==> src/rtl/counter_nbit_updown.sv <==
// Parametrised up/down event counter with a runtime modulo limit.
// Offers wrap or saturate behaviour at the limit, synchronous clear and load,
// terminal-count and compare outputs, and a sticky overflow flag.
// Update priority on each clock edge is clr, then load, then en.
module counter_nbit_updown #(
  parameter int          WIDTH     = 8,
  parameter int          SATURATE  = 0,
  parameter int unsigned RESET_VAL = 0
) (
  input  logic             clk,
  input  logic             reset_n,
  input  logic             clr,
  input  logic             load,
  input  logic [WIDTH-1:0] load_data,
  input  logic             en,
  input  logic             up,
  input  logic [WIDTH-1:0] limit,
  input  logic [WIDTH-1:0] cmp_val,
  input  logic             ovf_clr,
  output logic [WIDTH-1:0] count,
  output logic             at_term,
  output logic             wrap,
  output logic             match,
  output logic             ovf_sticky
);

  localparam logic [WIDTH-1:0] RESET_CNT = RESET_VAL[WIDTH-1:0];
  localparam bit               SAT       = (SATURATE != 0);

  logic [WIDTH-1:0] next_count;
  logic             next_wrap;
  logic             next_ovf;
  logic             ovf_event;

  // At the terminal value for the current direction; purely a function of
  // the registered count and the present up/limit inputs.
  assign at_term = (up && (count >= limit)) || (!up && (count == '0));

  // Next-state selection: clr beats load beats en. A step that runs past the
  // limit (or below zero) either wraps or is held, and in both cases it is
  // flagged as an overflow event. A loaded value above limit is kept as-is
  // until the next enabled up-step, which then wraps or clamps it.
  always_comb begin
    next_count = count;
    next_wrap  = 1'b0;
    ovf_event  = 1'b0;
    if (clr) begin
      next_count = '0;
    end else if (load) begin
      next_count = load_data;
    end else if (en) begin
      if (up) begin
        if (count < limit) begin
          next_count = count + 1'b1;
        end else begin
          next_count = SAT ? limit : '0;
          next_wrap  = 1'b1;
          ovf_event  = 1'b1;
        end
      end else begin
        if (count != '0) begin
          next_count = count - 1'b1;
        end else begin
          next_count = SAT ? '0 : limit;
          next_wrap  = 1'b1;
          ovf_event  = 1'b1;
        end
      end
    end
  end

  // Sticky overflow: clr wins over everything, a new overflow event wins over
  // ovf_clr so an event is never lost in the cycle it is being cleared.
  always_comb begin
    next_ovf = ovf_sticky;
    if (clr) begin
      next_ovf = 1'b0;
    end else if (ovf_event) begin
      next_ovf = 1'b1;
    end else if (ovf_clr) begin
      next_ovf = 1'b0;
    end
  end

  // State and registered outputs; match compares the next count so that it
  // lines up with the count value it describes.
  always_ff @(posedge clk or negedge reset_n) begin
    if (!reset_n) begin
      count      <= RESET_CNT;
      wrap       <= 1'b0;
      match      <= 1'b0;
      ovf_sticky <= 1'b0;
    end else begin
      count      <= next_count;
      wrap       <= next_wrap;
      match      <= (next_count == cmp_val);
      ovf_sticky <= next_ovf;
    end
  end

endmodule

==> config.mk <==
export PLATFORM = asap7
export DESIGN_NAME = counter_nbit_updown
export DESIGN_NICKNAME = d
export VERILOG_FILES = /design/src/rtl/counter_nbit_updown.sv
export SDC_FILE = /design/constraint.sdc
export NUM_CORES = 1
export LEC_CHECK = 0
export BUFFER_PORTS_ARGS = -buffer_cell BUFx3_ASAP7_75t_R
export CORE_AREA = 0.8 0.8 7 7.2
export CORNER = TC
export DETAILED_ROUTE_END_ITERATION = 6
export DIE_AREA = 0 0 7.8 8
export PLACE_DENSITY = 0.91
export SYNTH_ARGS = -nofsm -noshare
export SYNTH_HDL_FRONTEND = slang
export SYNTH_SLANG_ARGS = --single-unit
==> constraint.sdc <==
# times in ps, capacitances in fF
create_clock -name clk -period 500 [get_ports clk]
set_input_delay 50 -clock clk [delete_from_list [all_inputs] [get_ports clk]]
set_output_delay 50 -clock clk [all_outputs]
set_load 1 [all_outputs]
==> results of run 1 <==
[worst min path at each step]
| stage | startpoint | endpoint |
|---|---|---|
| finish | reset_n | match$_DFF_PN0_ |
| global route | reset_n | match$_DFF_PN0_ |
| CTS | reset_n | match$_DFF_PN0_ |
| global placement | reset_n | count[3]$_DFF_PN0_ |
| detailed placement | reset_n | match$_DFF_PN0_ |
| floorplan | reset_n | count[0]$_DFF_PN0_ |
[logic make-up (layout without fill, tap and decap cells)]
logic type / Yosys count / after routing / share of synthesized area, %
buffers and inverters: 33 / 68 / 10.1
AOI/OAI and AO/OA: 46 / 46 / 29.4
DFF: 11 / 11 / 20.8
xor gates and xnor gates: 11 / 11 / 8.97
other: 1 / 11 / 0.219
and+or+nand+nor: 61 / 61 / 30.4
[routing by layer]
layer	vias up	global-route usage [%]	share of wire, %
M1	665	-	-
M2	908	20.0	34
M3	140	18.3	49
M4	29	2.67	11
M5	0	2.84	5.0
M6	0	0	0
M7	-	0	0
[worst max-delay path, delay by kind of cell, from the launching register on]
family           cells  cell delay (ps)
AND/OR/NAND/NOR      5              188
flip-flops           1              111
AO/OA/AOI/OAI        2               65
XOR/XNOR             1               30
[cell usage in the layout (no fill, tap or decap), types with 3 or more instances in the layout]
master	n
AND3x1	8
OR3x1	6
DFFASRHQNx1	11
AOI221x1	5
OR4x1	5
OR5x1	3
AND4x1	7
NAND2x1	6
INVx1	20
BUFx2	5
AO21x1	6
OA21x2	8
OA211x2	11
XNOR2x2	7
TIEHIx1	11
AND2x2	8
OAI21x1	4
AOI21x1	3
BUFx3	42
NOR2x1	9
OR2x2	3
[cells in the mapped netlist (all sizes together), types with 2 or more instances]
library cell | n | area share (%)
AOI211 | 2 | 1.7
OAI21 | 4 | 2.3
BUF | 12 | 5.5
NAND2 | 6 | 2.6
AND5 | 2 | 2.0
XOR2 | 2 | 1.6
OA211 | 11 | 6.4
AO22 | 2 | 1.3
OR4 | 5 | 2.6
OA21 | 8 | 4.1
AOI21 | 3 | 1.7
OR5 | 3 | 1.7
NOR2 | 9 | 3.9
AOI22 | 2 | 1.5
NOR3 | 2 | 1.6
AO21 | 6 | 2.6
AND3 | 8 | 3.5
INV | 21 | 4.7
OA22 | 2 | 1.5
AND4 | 8 | 4.2
AOI221 | 5 | 5.1
AND2 | 8 | 3.5
OR2 | 3 | 1.3
OR3 | 6 | 2.6
XNOR2 | 9 | 7.4
DFFASRHQN | 11 | 21
[what timing repair did]
action	in CTS	in global routing
setup buffers	0	0
hold buffers	0	1
resized for setup	0	0
endpoints found under the hold margin	0	2
[registers in the layout, summed over array words and instances, names as in the netlist]
register	cells
count	8
match	1
ovf_sticky	1
wrap	1
[metrics by stage]
| stage | cells | hold slack, ps |
|---|---|---|
| 2_1_floorplan | 173 | 28.8 |
| 3_3_place_gp | 249 | 48.9 |
| 3_5_place_dp | 249 | 49.0 |
| 4_1_cts | 253 | 1.58 |
| 5_1_grt | 254 | 15.8 |
| 6_report | 254 | 16.0 |
[where the power goes]
group	internal [mW]	switching, mW	total, mW
combinational	0.0246	0.0205	0.0451
sequential	0.0192	0.00538	0.0246
clock	0.00810	0.00879	0.0169
[layout make-up]
class,count,share of cell area [%]
Clock buffer,4,1.18
Inverter,21,3.77
Multi-Input combinational cell,118,55.7
Sequential cell,11,16.9
Tap cell,46,5.42
Tie cell,11,1.95
Timing Repair Buffer,43,15.2
==> summary.txt, run 1 <==
Final period demand of the worst path -> 410 ps
Critical path cell sequence -> AND5x2 > NAND2x1 > OA21x2 > OR3x1 > OA211x2 > XNOR2x2 > AND5x1 > AND4x2
I/O pins -> 43
Die height -> 8 um
Detailed Place HPWL -> 342 um
Worst EP required -> 526 ps
DR vias -> 1742
Place WS -> 91.2 ps
Worst r2r src -> count[0]$_DFF_PN0_
Post-Syn Area per Cell -> 0.123 um2
Final wirelength -> 437 um
Initial Util -> 52.3%
Final Setup Violations -> 0
Outcome -> completed
Sequential area share after synthesis -> 20.8%
Length in cells of the worst reg-to-reg path -> 8
DRC -> 0
Max-Cap Viols -> 0
Worst min-delay path category -> primary input to async pin
Dpl cell area -> 24.4 um2
Fraction of final layout cells sized beyond drive strength 1 -> 44.2%
Port buffer count -> 42
Pwr per Cell Area -> 3500 mW/mm2
Startpoint types -> register
All-Layer GR Usage -> 8.99%
Mapped cell area -> 20.0 um2
Hold Fails Final Rpt -> 0
CTS clock-pin slew for the worst setup and hold paths -> 22 ps
CP max FO -> 15
Post-route antenna net violation count -> 0
CTS Buffer Depth -> 2
Worst reg2reg endpoint -> match$_DFF_PN0_
Largest net degree at the start of global routing -> 16
Async SR Flop Fraction -> 100%
Setup TNS -> 0 ps
Peak VDD IR -> 0.00113 V
FF+latch count, synth -> 11
Global-route wire length before repair -> 730 um
Slowest CP cell -> DFFASRHQNx1
Pre-antenna DRT Iters -> 2
Critical Path Sink -> match$_DFF_PN0_
WS Path Type -> register to register
Die width -> 7.80 um
Setup ws final -> 89.8 ps
Fillers -> 210
Vias in the first global route -> 1714
CTS sink cnt -> 11
Core Footprint -> 38.2 um2
Design area -> 24.7 um2
Cell variety after synth -> 35
Wl on M2 -> 149 um
H-tree depth -> 1
Vias/cell -> 6.86
Least-Margin Pin Slew -> 123 ps
Post-synth top flop -> DFFASRHQNx1
Worst-Skew Late Latency -> 41 ps
Die area -> 62.4 um2
Total power -> 86.6 uW
Fin nets -> 240
Synth-to-Final Area Change -> 23.6%
Fmax -> 2.44 GHz
1st-iter DRT viols -> 48
Rel. slew slack -> 61.6%
Unrepaired setup endpoints after global routing -> false
Number of buffers created by CTS -> 3
Crit. End Element -> register
Final count of pins violating max slew -> 0
# diodes -> 0
M4 WL -> 50 um
Number of placement rows -> 23
Post-Syn Instances -> 163
R2R Setup Slk -> 90 ps
Register Area -> 4.17 um2
Largest stage delay, worst path -> 111 ps
Yosys warnings -> 1
Tcrit/Tclk final -> 82.0%
DR WL/cell -> 1.72 um
M3 wire length -> 214 um
Clock root cell -> BUFx2
GR Overflow Total -> 0
WP data arrival -> 436 ps
Worst Setup SP -> count[0]$_DFF_PN0_
Routability cong. -> 0.514
Final Util -> 64.7%
Skew final -> 3.13 ps
Multi-input gate area -> 13.8 um2
Static leakage -> 17.7 nW
CTS tree -> done
(Power assumes the default switching activity.)
==> inputs of run 2 (changes only) <==
==> config.mk (replaced) <==
export PLATFORM = asap7
export DESIGN_NAME = counter_nbit_updown
export DESIGN_NICKNAME = d
export VERILOG_FILES = /design/src/rtl/counter_nbit_updown.sv
export SDC_FILE = /design/constraint.sdc
export NUM_CORES = 1
export LEC_CHECK = 0
export ABC_AREA = 1
export BUFFER_PORTS_ARGS = -buffer_cell BUFx3_ASAP7_75t_R
export CORE_AREA = 0.8 0.8 7.6 7.8
export CORNER = TC
export DETAILED_ROUTE_END_ITERATION = 6
export DIE_AREA = 0 0 8.4 8.6
export PLACE_DENSITY = 0.87
export SYNTH_ARGS = -nofsm -noshare
export SYNTH_HDL_FRONTEND = slang
export SYNTH_SLANG_ARGS = --single-unit
==> constraint.sdc (replaced) <==
# times in ps, capacitances in fF
create_clock -name clk -period 330 [get_ports clk]
set_input_delay 33 -clock clk [delete_from_list [all_inputs] [get_ports clk]]
set_output_delay 33 -clock clk [all_outputs]
set_load 1 [all_outputs]
==> run 2 against run 1 <==
The run now ends with setup timing unresolved. Non-clock buffer count rose by 27. Total power rose by 79%. Synthesized cell count rose by 12%. Worst setup slack got worse by 94 ps. Critical path depth rose by 5. Die area rose by 16%. Maximum frequency rose by 23%. Utilization rose by 0.44 points.
==> summary.txt, run 2 <==
Core Footprint -> 45.6 um2 (+19%)
Vias/cell -> 5.56 (-19%)
WP data arrival -> 357 ps (-80 ps)
Minimum hold slack -> 16.3 ps (+0.328 ps)
Worst-Skew Late Latency -> 39 ps (about the same)
I/O pins -> 43 (unchanged)
CTS Buffer Depth -> 2 (unchanged)
Max-Cap Viols -> 0 (unchanged)
Failing checks -> setup timing
Synth-to-Final Area Change -> 35.9%
Most area-hungry cell type in the Yosys netlist -> DFFASRHQNx1
Pre-antenna DRT Iters -> 3 (+1)
All-Layer GR Usage -> 7.87% (-1.1 points)
Sequential area share after synthesis -> 19.1% (-1.7 points)
Tcrit/Tclk final -> 101% (+19 points)
CTS clock-pin slew for the worst setup and hold paths -> 19 ps (-3 ps)
Die area -> 72.2 um2 (+16%)
Rel. slew slack -> 64.4% (+2.8 points)
Fmax -> 2.99 GHz (+23%)
Skew final -> 2.42 ps (-0.714 ps)
Total power -> 155 uW (+79%)
Unrepaired setup endpoints after global routing -> true
Number of buffers created by CTS -> 3 (unchanged)
Peak VDD IR -> 0.00109 V (-2.9%)
DRC -> 0 (unchanged)
Leading post-synthesis cells by cell area -> DFFASRHQNx1 (19%), OAI21x1 (15%), AOI21x1 (11%), NOR2x1 (8.8%), XOR2x2 (8.1%)
Hold Path Cell Cnt -> 3
Largest stage delay, worst path -> 62 ps (-49 ps)
Setup ws final -> -4.33 ps (-94.1 ps)
Async SR Flop Fraction -> 100% (unchanged)
Slowest CP cell -> DFFASRHQNx1
Cell mode on critical path -> AOI21x1
WS Path Type -> register to register
Post-Syn Instances -> 182 (+12%)
Part of the power in registers -> 20.4% (-8.0 points)
Commonest non-fill, non-tap cell in the layout -> BUFx3
Sw frac -> 42.4% (+2.4 points)
Yosys warnings -> 1 (unchanged)
Sw Pwr -> 65.6 uW (+89%)
Post-route antenna net violation count -> 0 (unchanged)
Crit. End Element -> register
Die height -> 8.60 um (+7.5%)
Detailed Place HPWL -> 364 um (+6.4%)
Final period demand of the worst path -> 334 ps (-75.9 ps)
CP max FO -> 7 (-8)
# diodes -> 0 (unchanged)
Top post-synthesis cells by count -> OAI21x1 (28), NOR2x1 (22), AOI21x1 (21), INVx1 (21), NAND2x1 (17)
Reg with most FFs -> count
Least-Margin Pin Slew -> 114 ps (-8.80 ps)
Max reg flops -> 8 (unchanged)
Startpoint types -> register
Hold Fails Final Rpt -> 0 (unchanged)
Most frequent cell after synthesis -> OAI21x1
Length in cells of the worst reg-to-reg path -> 13 (+5)
Final std cells w/o fill -> 307 (+21%)
Pwr per Cell Area -> 5210 mW/mm2 (+49%)
Final Setup Violations -> 1 (+1)
Placed Cells -> 292 (+17%)
Place WS -> -11.3 ps (-102 ps)
Final count of pins violating max slew -> 0 (unchanged)
Clock root cell -> BUFx2
Internal power -> 89.1 uW (+71%)
Final wirelength -> 413 um (-5.5%)
Critical path cell sequence -> BUFx6f > XOR2x2 > NAND2x1 > OAI21x1 > AOI21x1 > INVx3 > AOI21x1 > OAI21x1 > AOI21x1 > XOR2x1 > NOR2x1 > NAND2x1 > NOR2x1
H-tree depth -> 1 (unchanged)
Post-synth top flop -> DFFASRHQNx1
Vias in the first global route -> 1719 (+0.29%)
CP Depth -> 13 (+5)
CTS tree -> done
Outcome -> complete, but fails checks
Fin nets -> 289 (+20%)
Number of placement rows -> 25 (+8.7%)
Post-Syn Area per Cell -> 0.120 um2 (-2.3%)
FF+latch count, synth -> 11 (unchanged)
Top-area cell type share of the netlist area -> 19.1% (-1.7 points)
DR WL/cell -> 1.35 um (-22%)
Comb power frac -> 63.9% (+12 points)
CTS sink cnt -> 11 (unchanged)
Initial Util -> 47.9% (-4.4 points)
Worst min-delay path category -> primary input to register
DR vias -> 1706 (-2.1%)
Fraction of final layout cells sized beyond drive strength 1 -> 43.2% (-1.0 points)
WP buf/inv -> 2 (+2)
Cell family with most CP delay -> compound AO/OA/AOI/OAI gates
Global-route wire length before repair -> 733 um (+0.41%)
Static leakage -> 22.9 nW (+30%)
Routability cong. -> 0.493 (-4.0%)
Port buffer count -> 42 (unchanged)
Cell variety after synth -> 26 (-26%)
Most frequent cells in the layout -> BUFx3 (61), OAI21x1 (28), NOR2x1 (22)
1st-iter DRT viols -> 13 (-73%)
Largest net degree at the start of global routing -> 12 (-4)
GR Overflow Total -> 0 (unchanged)
Mapped cell area -> 21.8 um2 (+9.1%)
Worst EP required -> 352 ps (-174 ps)
Clk pwr share -> 15.7% (-3.8 points)
Die width -> 8.40 um (+7.7%)
==> run 2: cell types whose count changed in the layout (fill, tap and decap cells not counted), sizes merged, moves of 6 or more <==
cell | previous run | this run
OA211 | 11 | 0
OR3 | 6 | 0
AND3 | 8 | 1
AOI21 | 3 | 21
AND4 | 8 | 1
XOR2 | 2 | 13
BUF | 47 | 74
NOR2 | 9 | 24
NAND2 | 6 | 21
OAI21 | 4 | 28
==> run 2: through the flow <==
step | setup TNS [ps] | util, % | cell area (um2)
floorplan | -0.245 | - | 22.4
global placement | -8.30 | 62.0 | 28.3
detailed placement | -11.3 | 62.0 | 28.3
CTS | -6.84 | 64.8 | 29.5
global route | -26.3 | 65.1 | 29.7
finish | -4.33 | 65.1 | 29.7
==> run 2: layer usage <==
metal | part of all wire [%] | wire (um) | GRT usage [%] | vias to the layer above
M7 | 0 | 0 | 0 | -
M6 | 0 | 0 | 0 | 0
M5 | 3.4 | 14 | 2.85 | 0
M4 | 8.2 | 34 | 1.89 | 19
M3 | 49 | 201 | 15.2 | 85
M2 | 39 | 162 | 18.2 | 889
M1 | - | - | - | 713
==> run 2: final cells by class <==
type	count	area (um2)
Clock buffer	4	0.292
Fill cell	232	15.9
Inverter	25	1.17
Multi-Input combinational cell	136	15.6
Sequential cell	11	4.17
Tap cell	50	1.46
Tie cell	11	0.481
Timing Repair Buffer	70	6.50
==> run 2: power by group through the flow <==
stage	Combinational, mW	Sequential, mW	Clock (mW)
2_1_floorplan	0.0683	0.0321	0
3_3_place_gp	0.0924	0.0329	0
3_5_place_dp	0.0932	0.0329	0
4_1_cts	0.0986	0.0316	0.0247
5_1_grt	0.104	0.0318	0.0259
6_report	0.0988	0.0316	0.0243
==> run 2: what timing repair did <==
| item | 4_1_cts | 5_1_grt |
|---|---|---|
| setup buffers | 8 | 1 |
| hold endpoints to repair | 11 | 7 |
| hold buffers | 1 | 1 |
| gates resized for setup | 0 | 0 |
| endpoints found under the setup margin | 2 | 2 |
| gates cloned | 0 | 0 |
| pin swaps | 10 | 2 |
==> run 2: logic make-up after synthesis <==
family / count (synthesis) / synth area share (%)
other cells: 1 / 0.200
flops: 11 / 19.1
simple gates: 59 / 27.3
buf+inv: 34 / 9.82
xor+xnor: 17 / 12.6
compound gates: 60 / 30.9
==> run 2: path summary, 6_finish.rpt <==
check | slack [ps] | from | endpoint
setup reg to reg | -4 | count[3]$_DFF_PN0_ | match$_DFF_PN0_
hold / removal | 16 | ovf_clr | ovf_sticky$_DFFE_PN0P_
max in group asynchronous | 297 | reset_n | count[7]$_DFF_PN0_
min in group asynchronous | 17 | reset_n | count[3]$_DFF_PN0_
hold reg to reg | 72 | ovf_sticky$_DFFE_PN0P_ | ovf_sticky$_DFFE_PN0P_
setup / recovery | -4 | count[3]$_DFF_PN0_ | match$_DFF_PN0_
==> run 2: worst register-to-register path: stages (launching register included) <==
cell and delay (ps):
DFFASRHQNx1 62, BUFx6f 26, XOR2x2 36, NAND2x1 10, OAI21x1 15, AOI21x1 35, INVx3 21, AOI21x1 13
OAI21x1 15, AOI21x1 16, XOR2x1 32, NOR2x1 15, NAND2x1 11, NOR2x1 11
==> inputs of run 3 (changes only) <==
--- a/config.mk
+++ b/config.mk
@@ -11,7 +11,7 @@
 export CORNER = TC
 export DETAILED_ROUTE_END_ITERATION = 6
 export DIE_AREA = 0 0 8.4 8.6
-export PLACE_DENSITY = 0.87
+export PLACE_DENSITY = 0.74
 export SYNTH_ARGS = -nofsm -noshare
 export SYNTH_HDL_FRONTEND = slang
 export SYNTH_SLANG_ARGS = --single-unit
==> run 3 against run 2 <==
The flow still finishes with violations (setup timing). Worst hold slack worse by 0.92 ps. Global-route usage hardly changed. Routed wire length is 3.1% higher. Combinational power is 1% lower. Non-clock buffer count is 1 lower. Largest cell class unchanged.
==> summary.txt, run 3 (synthesis gave the netlist of run 2 again) <==
Tcrit/Tclk final -> 101% (-0.12 points)
Initial Util -> 47.9% (unchanged)
Setup TNS -> -3.93 ps (+0.401 ps)
Routability cong. -> 0.513 (+4.0%)
Commonest non-fill, non-tap cell in the layout -> BUFx3
# diodes -> 0 (unchanged)
Final wirelength -> 426 um (+3.1%)
Core Footprint -> 45.6 um2 (unchanged)
Max-Cap Viols -> 0 (unchanged)
Pre-antenna DRT Iters -> 2 (-1)
Unrepaired setup endpoints after global routing -> true
Fin nets -> 288 (-0.35%)
CTS tree -> done
Failing checks -> setup timing
Largest net degree at the start of global routing -> 12 (unchanged)
Vias in the first global route -> 1705 (-0.81%)
Port buffer count -> 42 (unchanged)
Final count of pins violating max slew -> 0 (unchanged)
Dpl cell area -> 28.2 um2 (-0.10%)
Crit. End Element -> register
M4 WL -> 33 um (-2.9%)
Worst min-delay path category -> primary input to register
Global-route wire length before repair -> 729 um (-0.55%)
WS Path Type -> register to register
Outcome -> complete, but fails checks
Vias/cell -> 5.60 (+0.86%)
Synth-to-Final Area Change -> 34.8%
Rel. slew slack -> 64.0% (-0.44 points)
Max reg flops -> 8 (unchanged)
Skew final -> 2.42 ps (+0.00614 ps)
Minimum hold slack -> 15.4 ps (-0.918 ps)
Design area -> 29.4 um2 (-0.84%)
Wl on M2 -> 173 um (+6.8%)
Pwr per Cell Area -> 5230 mW/mm2 (+0.29%)
CTS sink cnt -> 11 (unchanged)
CTS clock-pin slew for the worst setup and hold paths -> 20 ps (+2 ps)
Register Area -> 4.17 um2 (unchanged)
Reg with most FFs -> count
Fillers -> 253 (+9.1%)
CP max FO -> 7 (unchanged)
All-Layer GR Usage -> 7.85% (-0.017 points)
Hold Fails Final Rpt -> 0 (unchanged)
Final period demand of the worst path -> 334 ps (-0.401 ps)
Fmax -> 2.99 GHz (+0.12%)
Multi-input gate area -> 15.7 um2 (+0.84%)
Detailed Place HPWL -> 381 um (+4.6%)
Worst EP required -> 352 ps (about the same)
Worst-Skew Late Latency -> 40 ps (about the same)
Clock root cell -> BUFx2
Die height -> 8.60 um (unchanged)
M3 wire length -> 202 um (+0.50%)
Most frequent cells in the layout -> BUFx3 (65), OAI21x1 (28), NOR2x1 (22)
Post-route antenna net violation count -> 0 (unchanged)
DR vias -> 1715 (+0.53%)
Setup ws final -> -3.93 ps (+0.401 ps)
Peak VDD IR -> 0.000980 V (-10%)
CTS Buffer Depth -> 2 (unchanged)
Die area -> 72.2 um2 (unchanged)
Least-Margin Pin Slew -> 115 ps (+1.40 ps)
Final Util -> 64.6% (-0.54 points)
H-tree depth -> 1 (unchanged)
Fraction of final layout cells sized beyond drive strength 1 -> 43.4% (+0.17 points)
Startpoint types -> register
WP data arrival -> 356 ps (about the same)
DR WL/cell -> 1.39 um (+3.5%)
GR Overflow Total -> 0 (unchanged)
Number of buffers created by CTS -> 3 (unchanged)
Final Setup Violations -> 1 (unchanged)
Static leakage -> 22.4 nW (-2.4%)
Die width -> 8.40 um (unchanged)
DRC -> 0 (unchanged)
I/O pins -> 43 (unchanged)
Number of placement rows -> 25 (unchanged)
1st-iter DRT viols -> 19 (+6)
-- run 3: cell types whose count changed in the layout (fill, tap and decap cells not counted) --
cell,previous run,this run
NAND3x1,2,1
BUFx6f,7,2
BUFx3,61,65
NAND3x2,1,2
-- run 3: what timing repair did --
item,4_1_cts,5_1_grt
resized for setup,0,1
setup buffers,3,4
hold buffers,1,1
endpoints found under the setup margin,1,2
endpoints found under the hold margin,11,11
pin swaps,2,7
-- run 3: worst paths after layout --
path	from	to	cells past startpoint	slack (ps)
worst max-delay path	count[3]$_DFF_PN0_	match$_DFF_PN0_	13	-4
worst min-delay path	ovf_clr	ovf_sticky$_DFFE_PN0P_	3	15
worst max register to register	count[3]$_DFF_PN0_	match$_DFF_PN0_	13	-4
worst min register to register	ovf_sticky$_DFFE_PN0P_	ovf_sticky$_DFFE_PN0P_	2	72
max in group asynchronous	reset_n	count[0]$_DFF_PN0_	3	297
min in group asynchronous	reset_n	count[6]$_DFF_PN0_	3	17
-- run 3: power breakdown --
part | switching (mW) | total [mW] | internal (mW)
registers | 0.00177 | 0.0311 | 0.0293
clock network | 0.0127 | 0.0250 | 0.0123
logic | 0.0518 | 0.0978 | 0.0460
total | 0.0662 | 0.154 | 0.0875
-- run 3: stage by stage --
stage          total power [mW]  instances  setup WS [ps]
2_1_floorplan             0.100        192         -0.245
3_3_place_gp              0.125        293          -3.17
3_5_place_dp              0.126        293          -6.40
4_1_cts                   0.152        301          -7.86
5_1_grt                   0.161        306          -17.1
6_report                  0.154        306          -3.93
-- run 3: critical path: stages (launching register included) --
cell and delay [ps]:
DFFASRHQNx1 62, BUFx6f 26, XOR2x2 35, NAND2x1 10, OAI21x1 14, AOI21x1 34, INVx3 20, OAI21x1 14
OAI21x1 16, AOI21x1 16, XOR2x1 31, NOR2x1 13, NAND2x1 10, NOR2x1 11
-- run 3: area by class of cell --
cell class,count,share of cell area [%]
multi-input combinational,136,53.5
timing repair buffer,69,20.8
sequential,11,14.2
tap,50,4.96
inverter,25,3.96
tie,11,1.64
clock buffer,4,0.991
-- run 3: routing by layer --
metal | vias to the layer above | GRT usage, % | part of all wire (%)
M4 | 19 | 2.31 | 7.7
M3 | 80 | 15.3 | 47
M2 | 904 | 17.9 | 41
M1 | 712 | - | -
M6 | 0 | 0 | 0
M7 | - | 0 | 0
M5 | 0 | 2.62 | 3.8
